==> config.mk <==
export PLATFORM = ihp-sg13g2
export DESIGN_NAME = imem_loader
export DESIGN_NICKNAME = d
export VERILOG_FILES = /design/src/rtl/imem_pkg.sv /design/src/rtl/word_assembler.sv /design/src/rtl/imem_loader.sv
export SDC_FILE = /design/constraint.sdc
export NUM_CORES = 1
export LEC_CHECK = 0
export BUFFER_PORTS_ARGS = -buffer_cell sg13g2_buf_1
export CAP_MARGIN = 20
export CORE_MARGIN = 24
export CORE_UTILIZATION = 50
export DETAILED_ROUTE_END_ITERATION = 7
export PLACE_DENSITY_LB_ADDON = 0.08
export SLEW_MARGIN = 5
export SYNTH_ARGS = -nofsm -noshare
export SYNTH_HDL_FRONTEND = slang
export SYNTH_SLANG_ARGS = --single-unit
==> constraint.sdc <==
create_clock -name clk -period 0.97 [get_ports clk]
set_input_delay 0.194 -clock clk [delete_from_list [all_inputs] [get_ports clk]]
set_output_delay 0.194 -clock clk [all_outputs]
set_load 0.01 [all_outputs]
==> src/rtl/imem_pkg.sv <==
// Shared definitions for the instruction-memory write path.
package imem_pkg;

    // Default instruction word width and imem word-address width.
    localparam int unsigned IMEM_N = 32;
    localparam int unsigned IMEM_R = 7;

    localparam int unsigned BYTES_PER_WORD = IMEM_N / 8;

    typedef enum logic [1:0] {
        IDLE,
        RECV,
        WRITE,
        DONE
    } state_t;

    // Width of a counter that spans 0..bpw-1, never less than one bit.
    function automatic int unsigned cnt_width(input int unsigned bpw);
        return (bpw > 1) ? $clog2(bpw) : 1;
    endfunction

endpackage

==> src/rtl/word_assembler.sv <==
// Shifts stream bytes into an n-bit word, first byte ending up in the MSBs.
module word_assembler
    import imem_pkg::*;
#(
    parameter int unsigned N = IMEM_N
) (
    input  logic         clk,
    input  logic         reset,
    input  logic         clear,
    input  logic         shift_en,
    input  logic [7:0]   in_byte,
    output logic         word_ready,
    output logic [N-1:0] word_next
);

    localparam int unsigned BPW = N / 8;
    localparam int unsigned CW  = cnt_width(BPW);

    logic [N-1:0]  word_q, word_d;
    logic [CW-1:0] cnt_q, cnt_d;

    // Next word value and end-of-word detection on the current transfer.
    always_comb begin
        word_next  = (word_q << 8) | N'(in_byte);
        word_ready = shift_en && (cnt_q == CW'(BPW - 1));
        word_d     = word_q;
        cnt_d      = cnt_q;
        if (clear) begin
            word_d = '0;
            cnt_d  = '0;
        end else if (shift_en) begin
            word_d = word_next;
            cnt_d  = word_ready ? '0 : cnt_q + CW'(1);
        end
    end

    // Assembly register and byte counter.
    always_ff @(posedge clk) begin
        if (reset) begin
            word_q <= '0;
            cnt_q  <= '0;
        end else begin
            word_q <= word_d;
            cnt_q  <= cnt_d;
        end
    end

endmodule

==> src/rtl/imem_loader.sv <==
// Turns a byte stream into consecutive big-endian word writes on the imem port.
module imem_loader
    import imem_pkg::*;
#(
    parameter int unsigned n = IMEM_N,
    parameter int unsigned r = IMEM_R
) (
    input  logic         clk,
    input  logic         reset,
    input  logic         start,
    input  logic [r-1:0] base_addr,
    input  logic [r:0]   num_words,
    input  logic [7:0]   in_byte,
    input  logic         in_valid,
    output logic         in_ready,
    output logic         we,
    output logic [r-1:0] waddr,
    output logic [n-1:0] wdata,
    output logic         busy,
    output logic         done
);

    state_t         state_q, state_d;
    logic [r-1:0]   addr_q, addr_d;
    logic [r:0]     rem_q, rem_d;
    logic [r-1:0]   waddr_q, waddr_d;
    logic [n-1:0]   wdata_q, wdata_d;

    logic           word_ready;
    logic [n-1:0]   word_next;

    // Handshake and status outputs are pure functions of state.
    assign in_ready = (state_q == RECV);
    assign we       = (state_q == WRITE);
    assign busy     = (state_q != IDLE);
    assign done     = (state_q == DONE);
    assign waddr    = waddr_q;
    assign wdata    = wdata_q;

    word_assembler #(
        .N(n)
    ) u_asm (
        .clk        (clk),
        .reset      (reset),
        .clear      (state_q != RECV),
        .shift_en   (in_valid && in_ready),
        .in_byte    (in_byte),
        .word_ready (word_ready),
        .word_next  (word_next)
    );

    // Next-state, address and remaining-word logic.
    // The write port registers are loaded on the final byte so they present
    // the word during WRITE and then hold until the next word completes.
    always_comb begin
        state_d = state_q;
        addr_d  = addr_q;
        rem_d   = rem_q;
        waddr_d = waddr_q;
        wdata_d = wdata_q;
        case (state_q)
            IDLE: begin
                if (start) begin
                    addr_d  = base_addr;
                    rem_d   = num_words;
                    state_d = (num_words == '0) ? DONE : RECV;
                end
            end
            RECV: begin
                if (word_ready) begin
                    waddr_d = addr_q;
                    wdata_d = word_next;
                    state_d = WRITE;
                end
            end
            WRITE: begin
                addr_d  = addr_q + r'(1);
                rem_d   = rem_q - (r + 1)'(1);
                state_d = (rem_q == (r + 1)'(1)) ? DONE : RECV;
            end
            DONE: begin
                state_d = IDLE;
            end
            default: begin
                state_d = IDLE;
            end
        endcase
    end

    // State and datapath registers.
    always_ff @(posedge clk) begin
        if (reset) begin
            state_q <= IDLE;
            addr_q  <= '0;
            rem_q   <= '0;
            waddr_q <= '0;
            wdata_q <= '0;
        end else begin
            state_q <= state_d;
            addr_q  <= addr_d;
            rem_q   <= rem_d;
            waddr_q <= waddr_d;
            wdata_q <= wdata_d;
        end
    end

endmodule

==> results.ini, run 1 <==
[run_status]
status=finished, violations left
violations=max-fanout violations, negative setup slack

[worst_setup_path]
crit_end=in_ready
r2r_slack_ns=-0.03
path_class=reg2out
critPathLaunch=state_q[1]
endpoint_kind=output pin
reg2reg_to=addr_q[5]
cp-start-kind=flop
r2r_start=state_q[1]
worst-path-max-fanout=3
arrival_ns=0.84
critical_path_required_ns=0.78
worst_r2r_path_depth=8

[cells_and_area]
syn2layout_area_growth_pct=34.25
fin_nets=690
drive_above_1_share_pct=18.22
diodes=0
mostFrequentLayoutCell=buf_1
utilization_pct=68.94
final_area_mm2=0.009694
mostFrequentLayoutCells=buf_1, tiehi, dfrbpq_1, a21oi_1, nand2_1
fin_cells=675

[placement]
portBuffers=69
hpwl_um=11040
place_inst=632
post-place-ws_ns=-0.02157
place_area_mm2=0.008796
place.gp.congestion=0.5004

[routing]
post-route-drc-count=0
wl_um=14160
dr.pass1.iters=4
vias_per_cell=5.166
via_count=3487
wire_per_inst_um=20.98
antenna_left=0
initialDrtViolationCount=126

[power_and_ir_drop]
ir_drop_mv=17.87
pwr_density_cell_mw_per_mm2=760.6
fin_total_pwr_mw=7.373
total_leakage_power_nw=325.7

[yosys]
syn_area_mm2=0.007221
yosysSeqAreaShare_pct=55.63
synth_top_area_share_pct=55.63
ys_warn_count=1
synth_top_cell_by_area=dfrbpq_1
yosys-top-cells-area=dfrbpq_1, a21oi_1, nand2_1, nor2_1, nor2b_1
yosysUniqueCellTypes=38
syn_avg_cell_area_um2=16.95
yosys_register_bits=82
syn-instance-count=426

[sta]
fin_ws_ns=-0.06879
setup_tns_ns=-0.4385
worstMarginPinSlew_ns=0.2233
setup_viol=24
rsz0062_at_grt=yes
min_period_over_period_pct=107.1
drv_fanout=1
maxSlewHeadroom_pct=91.09
slew_violations=0
fmax_mhz=962.7
skew_ns=0.007784
hold_violations=0
whs_ns=0.04757
layout_min_cycle_time_ns=1.039

[floorplanning]
core-area_mm2=0.01406
die_h_um=168.2
io_pins=70
initial_core_util_pct=51.35
num_rows=31
nWellTaps=0
die_x_um=168.2
dieArea_mm2=0.02828

[global_routing]
grt_use_total_pct=6.928
grt_start_max_net_pins=17
grt-ovfl-total=0
grt_pass1_wl_um=22830
grt_pass1_vias=3676
antenna_found_initial=0

[flow_run]
drv_cap=0

[cts]
clk_latency_ns=0.33
cts_buffers=17
hold_buffers=0
clkSinkCount=82
h-tree-depth=4
cts_root_buffer=buf_4
cts.reportedPaths.clkPinSlew_ns=0.03
tritoncts=built
cts.path.max_buffers=2

[hold_path]
hp-class=in2reg
worstHoldPathCells=3

-- sequential cells by signal, indices dropped and copies added, names as in the netlist --
register	count
rem_q	8
addr_q	7
state_q	2
wdata	32
u_asm.cnt_q	2
u_asm.word_q	24
waddr	7
-- cell type report --
type / instances / area, µm²
Fill cell: 702 / 4367
Sequential cell: 82 / 4021
Multi-Input combinational cell: 303 / 2876
Timing Repair Buffer: 166 / 1662
Tie cell: 82 / 595.1
Clock buffer: 17 / 391.9
Clock inverter: 14 / 76.20
Inverter: 11 / 72.58
-- synthesized netlist by cell type, drive strengths merged --
cell / n
a21o: 1
a21oi: 74
a221oi: 8
a22oi: 2
and2: 2
and3: 2
and4: 3
buf: 29
dfrbpq: 82
inv: 11
mux2: 2
nand2: 82
nand2b: 6
nand3: 3
nand3b: 1
nand4: 5
nor2: 46
nor2b: 29
nor3: 12
nor4: 4
o21ai: 13
or2: 4
or3: 1
tiehi: 1
xnor2: 2
xor2: 1
-- repair_timing --
action / in CTS / in global routing
setup buffers: 13 / 2
gates resized for setup: 26 / 42
setup endpoints to repair: 38 / 58
pin swaps: 5 / 13
-- critical path, stage by stage (launching register included) --
cell	delay (ns)
dfrbpq_2	0.19
buf_1	0.08
nor2b_2	0.07
buf_2	0.11
buf_8	0.08
-- power by group --
| part | switching [mW] | total, mW | internal (mW) |
|---|---|---|---|
| Combinational | 0.283 | 0.496 | 0.212 |
| Clock | 0.895 | 2.18 | 1.28 |
| Sequential | 0.0349 | 4.70 | 4.66 |
-- kinds of logic after synthesis --
family                    Yosys count  share of synthesized area (%)
xor gates and xnor gates            3                         0.6030
muxes                               2                         0.5025
DFF                                82                          55.63
other                               1                         0.1005
buffers and inverters              40                          5.980
AOI/OAI and AO/OA                  98                          13.84
and+or+nand+nor                   200                          23.34
-- metal layers --
metal / up-vias / wire, µm / global-route usage (%)
Metal1: 1909 / - / -
Metal2: 1541 / 7789 / 17.01
Metal3: 37 / 6197 / 11.31
Metal4: 0 / 172 / 0
Metal5: - / 0 / 0
-- worst min-delay path by stage --
| stage | from | endpoint | slack, ns |
|---|---|---|---|
| final | in_byte[1] | wdata[1] | 0.05 |
| after global routing | in_byte[4] | wdata[4] | 0.02 |
| after CTS | in_byte[1] | wdata[1] | 0.04 |
| after detailed placement | u_asm.word_q[23] | wdata[31] | 0.28 |
| after global placement | wdata[6] | wdata[6] | 0.28 |
| after floorplan | u_asm.word_q[16] | wdata[24] | 0.27 |
No activity file was read; power rests on OpenSTA's default activity.
==> inputs of run 2 (changes only) <==
- CORE_UTILIZATION: 50 -> 45
- SKIP_CTS_REPAIR_TIMING: default -> 1
- SYNTH_HIERARCHICAL: default -> 1
==> results.ini, run 2 <==
[run_status]
status=finished, violations left
violations=max-fanout violations, negative setup slack

[cells_and_area]
mostFrequentLayoutCells=buf_1, tiehi, dfrbpq_1, nand2_2, a21oi_2
drive_above_1_share_pct=33.14
diodes=0
fin_nets=691
fin_cells=676
final_area_mm2=0.01070
syn2layout_area_growth_pct=44.05
mostFrequentLayoutCell=buf_1
utilization_pct=66.92
nFillCells=800
largest_reg_flops=32

[power_and_ir_drop]
total_leakage_power_nw=405.1
pwr_density_cell_mw_per_mm2=708.7
ir_drop_mv=8.265

[sta]
worstMarginPinSlew_ns=0.2553
layout_min_cycle_time_ns=1.161
hold_violations=0
maxSlewHeadroom_pct=89.82
skew_ns=0.01237
fin_ws_ns=-0.1910
setup_viol=80
slew_violations=0
rsz0062_at_grt=yes
drv_fanout=1
min_period_over_period_pct=119.7
fmax_mhz=861.4

[cts]
clkSinkCount=82
clk_latency_ns=0.34
h-tree-depth=4
cts_buffers=17
cts.reportedPaths.clkPinSlew_ns=0.04
tritoncts=built
cts.path.max_buffers=2
cts_root_buffer=buf_4

[placement]
place_area_mm2=0.008818
portBuffers=69
place_inst=625
hpwl_um=11590
place.gp.congestion=0.5055

[routing]
wire_per_inst_um=23.11
wl_um=15620
dr_wl_metal4_um=178
drt-metal2-wl_um=8809
antenna_left=0
post-route-drc-count=0
highest_layer=Metal4
wl_metal3_um=6635
vias_per_cell=5.216
initialDrtViolationCount=128
dr.pass1.iters=4
via_count=3526

[flow_run]
drv_cap=0

[yosys]
syn_avg_cell_area_um2=16.96
synth_common_cells=nand2_1, dfrbpq_1, a21oi_1
yosys-top-cells-area=dfrbpq_1, nand2_1, a21oi_1, nand2b_1, a21oi_2
yosysMostFrequentCell=nand2_1
yosys_register_bits=82
syn_area_mm2=0.007426
synth_top_area_share_pct=54.09
ys_warn_count=4
yosysSeqAreaShare_pct=54.09
yosysUniqueCellTypes=36
synth_top_cell_by_area=dfrbpq_1
syn-instance-count=438
synthFlopType=dfrbpq_1

[floorplanning]
io_pins=70
die_h_um=176.5
initial_core_util_pct=46.45
die_x_um=176.5
nWellTaps=0
dieArea_mm2=0.03114
core-area_mm2=0.01599
num_rows=33

[worst_setup_path]
arrival_ns=1.38
worst-path-max-fanout=8
path_class=reg2reg
critical_path_required_ns=1.19
endpoint_kind=flop
cp-start-kind=flop

[global_routing]
grt_pass1_vias=3670
grt_use_total_pct=6.533
antenna_found_initial=0
grt-ovfl-total=0
grt_pass1_wl_um=23230
grt_start_max_net_pins=17

[hold_path]
hp-class=in2reg

run 2: cell types whose count changed in the layout (fill, tap and decap cells not counted), sizes merged, moves of 3 or more:
cell / before / now
and2: 2 / 8
and4: 3 / 0
nand2: 82 / 106
nand2b: 6 / 31
nand4: 5 / 2
nor2: 46 / 20
nor2b: 29 / 4
nor3: 12 / 6
nor4: 4 / 8
o21ai: 13 / 9
run 2: worst paths after layout:
check                                 from  endpoint  slack, ns  cells past startpoint
worst min register to register    waddr[3]  waddr[3]       0.29                      2
worst max-delay path            state_q[0]  wdata[1]      -0.19                      9
worst max register to register  state_q[0]  wdata[1]      -0.19                      9
worst min-delay path            in_byte[5]  wdata[5]       0.04                      3
run 2: worst max-delay path: stages, from the launching register on:
cell,delay (ns)
dfrbpq_2,0.20
nor2b_2,0.12
and2_1,0.11
and3_1,0.15
buf_1,0.09
nand2_2,0.08
buf_16,0.11
buf_8,0.08
nand2_1,0.06
a21oi_2,0.06
run 2: cell families (layout without fill, tap and decap cells):
| kind of cell | after synthesis | in the layout | synth area share, % |
|---|---|---|---|
| AND/OR/NAND/NOR | 202 | 202 | 22.60 |
| XOR/XNOR | 3 | 3 | 0.5864 |
| multiplexers | 2 | 2 | 0.5131 |
| buffers and inverters | 50 | 208 | 8.038 |
| AO/OA/AOI/OAI | 97 | 97 | 13.97 |
| other | 2 | 82 | 0.1955 |
| flip-flops | 82 | 82 | 54.09 |
run 2: final cells by class:
| cell class | count | area (µm²) | area share, % |
|---|---|---|---|
| clock inverter | 14 | 76.20 | 0.7123 |
| sequential | 82 | 4021 | 37.58 |
| inverter | 10 | 67.13 | 0.6275 |
| timing repair buffer | 167 | 2246 | 21.00 |
| clock buffer | 17 | 391.9 | 3.663 |
| tie | 82 | 595.1 | 5.563 |
| multi-input combinational | 304 | 3300 | 30.85 |
run 2: per-layer routing:
metal / global-route usage (%) / vias up
Metal1: - / 1911
Metal2: 16.05 / 1575
Metal3: 10.66 / 40
Metal4: 0 / 0
Metal5: 0 / -
run 2: power breakdown:
group / internal, mW / switching [mW]
logic: 0.353 / 0.327
clock network: 1.29 / 0.927
registers: 4.65 / 0.0351
total: 6.29 / 1.29
run 2: metrics by stage:
stage	TNS, ns	power (mW)	setup slack, ns	hold slack (ns)
floorplan	-12.42	5.087	-0.3426	0.2735
global placement	-6.552	5.199	-0.1266	0.2805
detailed placement	-7.671	5.203	-0.1840	0.2868
CTS	-9.405	7.429	-0.4120	0.03076
global route	-12.59	7.851	-0.2449	0.009344
finish	-9.299	7.582	-0.1910	0.04177
==> inputs of run 3 (changes only) <==
- ABC_AREA: default -> 1
==> results.ini, run 3 <==
[cts]
clkSinkCount=82
cts_buffers=17
cts.reportedPaths.clkPinSlew_ns=0.04
cts_root_buffer=buf_4
cts.path.max_buffers=2
tritoncts=built
clk_latency_ns=0.33
h-tree-depth=4

[sta]
fin_ws_ns=-0.2540
slew_violations=0
maxSlewHeadroom_pct=90.94
min_period_over_period_pct=126.2
fmax_mhz=817.0
rsz0062_at_grt=yes
worstMarginPinSlew_ns=0.2272
skew_ns=0.003367
setup_viol=75
hold_violations=0
layout_min_cycle_time_ns=1.224
drv_fanout=1

[routing]
wl_um=14030
antenna_left=0
dr.pass1.iters=4
dr_wl_metal4_um=55
vias_per_cell=4.974
initialDrtViolationCount=109
wire_per_inst_um=20.60
drt-metal2-wl_um=7548
highest_layer=Metal4
post-route-drc-count=0
wl_metal3_um=6425
via_count=3387

[cells_and_area]
mostFrequentLayoutCells=buf_1, tiehi, dfrbpq_1, nand2_1, inv_1
multiInputGateArea_mm2=0.002451
mostFrequentLayoutCell=buf_1
nFillCells=803
largest_reg_flops=32
final-seq-area_mm2=0.004021
fin_nets=696
diodes=0
final_area_mm2=0.009847
syn2layout_area_growth_pct=35.78
drive_above_1_share_pct=16.74

[yosys]
yosysSeqAreaShare_pct=55.39
yosys_register_bits=82
synth_top_area_share_pct=55.39
synth_top_cell_by_area=dfrbpq_1
synthFlopType=dfrbpq_1
yosysUniqueCellTypes=28
synth_common_cells=dfrbpq_1, nand2_1, a21oi_1
yosys-top-cells-area=dfrbpq_1, nand2_1, a21oi_1, o21ai_1, a21oi_2
ys_warn_count=4
syn-instance-count=442
yosysMostFrequentCell=dfrbpq_1
syn_area_mm2=0.007252
syn_avg_cell_area_um2=16.41

[floorplanning]
core-area_mm2=0.01533
num_rows=32
dieArea_mm2=0.03061
io_pins=70
die_x_um=175.0
die_h_um=175.0
initial_core_util_pct=47.31
nWellTaps=0

[worst_setup_path]
worst-path-max-fanout=7
arrival_ns=1.42
cp-start-kind=flop
path_class=reg2reg
critical_path_required_ns=1.17
endpoint_kind=flop

[placement]
portBuffers=69
place.gp.congestion=0.4976
place_area_mm2=0.008689
hpwl_um=11010
post-place-ws_ns=-0.3099

[power_and_ir_drop]
seqPwrFrac_pct=62.9
ir_drop_mv=12.74
clkPwrFrac_pct=29.5
total_leakage_power_nw=403.5
pwr-share-comb_pct=7.6
p_int_mw=6.197
pwr_density_cell_mw_per_mm2=757.8
netSwitchingFraction_pct=16.94
p_sw_mw=1.264

[flow_run]
drv_cap=0

[run_status]
violations=max-fanout violations, negative setup slack
status=finished, violations left

[global_routing]
grt-ovfl-total=0
grt_pass1_vias=3567
antenna_found_initial=0
grt_start_max_net_pins=17
grt_use_total_pct=6.136
grt_pass1_wl_um=21820

[hold_path]
hp-class=in2reg

==> run 3: cell count changes after synthesis, sizes merged, moves of 6 or more <==
| cell | change |
|---|---|
| nand2b | -26 |
| o21ai | +47 |
| nor4 | -7 |
| or2 | -6 |
| nand3 | +11 |
| nand2 | -24 |
| a221oi | -7 |
| inv | +45 |
| nor2 | -7 |
| buf | -6 |
==> run 3: logic make-up after synthesis <==
logic type	count (synthesis)	synth area share (%)
compound gates	137	18.74
buf+inv	89	11.26
flops	82	55.39
other cells	2	0.2002
simple gates	132	14.41
==> run 3: layout make-up <==
cell class / instances / area share (%)
Clock buffer: 17 / 3.980
Sequential cell: 82 / 40.83
Inverter: 55 / 3.759
Clock inverter: 14 / 0.7739
Multi-Input combinational cell: 269 / 24.89
Timing Repair Buffer: 162 / 19.72
Tie cell: 82 / 6.044
==> run 3: per-stage QoR <==
stage / hold slack (ns) / util, % / power [mW] / TNS [ns] / instances
after global routing: 0.03088 / 64.24 / 7.736 / -15.63 / 681
after CTS: 0.03155 / 59.74 / 7.454 / -11.67 / 662
after floorplan: 0.2661 / - / 5.069 / -9.814 / 522
after global placement: 0.2790 / 56.64 / 5.226 / -7.884 / 630
final: 0.04376 / 64.24 / 7.462 / -9.324 / 681
after detailed placement: 0.2827 / 56.69 / 5.231 / -9.587 / 631
==> run 3: final timing paths <==
path / start / end / slack, ns / depth (start not counted)
min: in_byte[3] / wdata[3] / 0.04 / 3
min reg2reg: u_asm/word_q[22] / wdata[30] / 0.29 / 2
max: state_q[0] / waddr[4] / -0.25 / 13
max reg2reg: state_q[0] / waddr[4] / -0.25 / 13
==> run 3: per-layer routing <==
layer,up-vias,track usage [%]
Metal1,1888,-
Metal2,1480,14.47
Metal3,19,10.48
Metal4,0,0
Metal5,-,0
==> run 3: worst max-delay path, stage by stage (launching register included) <==
cell,delay [ns]
dfrbpq_2,0.22
inv_8,0.03
nor2_2,0.06
inv_2,0.04
nor2b_2,0.05
nand3_1,0.09
inv_1,0.05
inv_2,0.04
nor2_2,0.08
buf_2,0.11
buf_16,0.09
buf_16,0.07
o21ai_1,0.07
a21oi_1,0.09
==> run 3: power groups by stage <==
stage / logic (mW) / registers [mW] / clock network, mW
2_1_floorplan: 0.335 / 4.73 / 0
3_3_place_gp: 0.486 / 4.74 / 0
3_5_place_dp: 0.489 / 4.74 / 0
4_1_cts: 0.491 / 4.69 / 2.27
5_1_grt: 0.625 / 4.70 / 2.42
6_report: 0.563 / 4.70 / 2.20
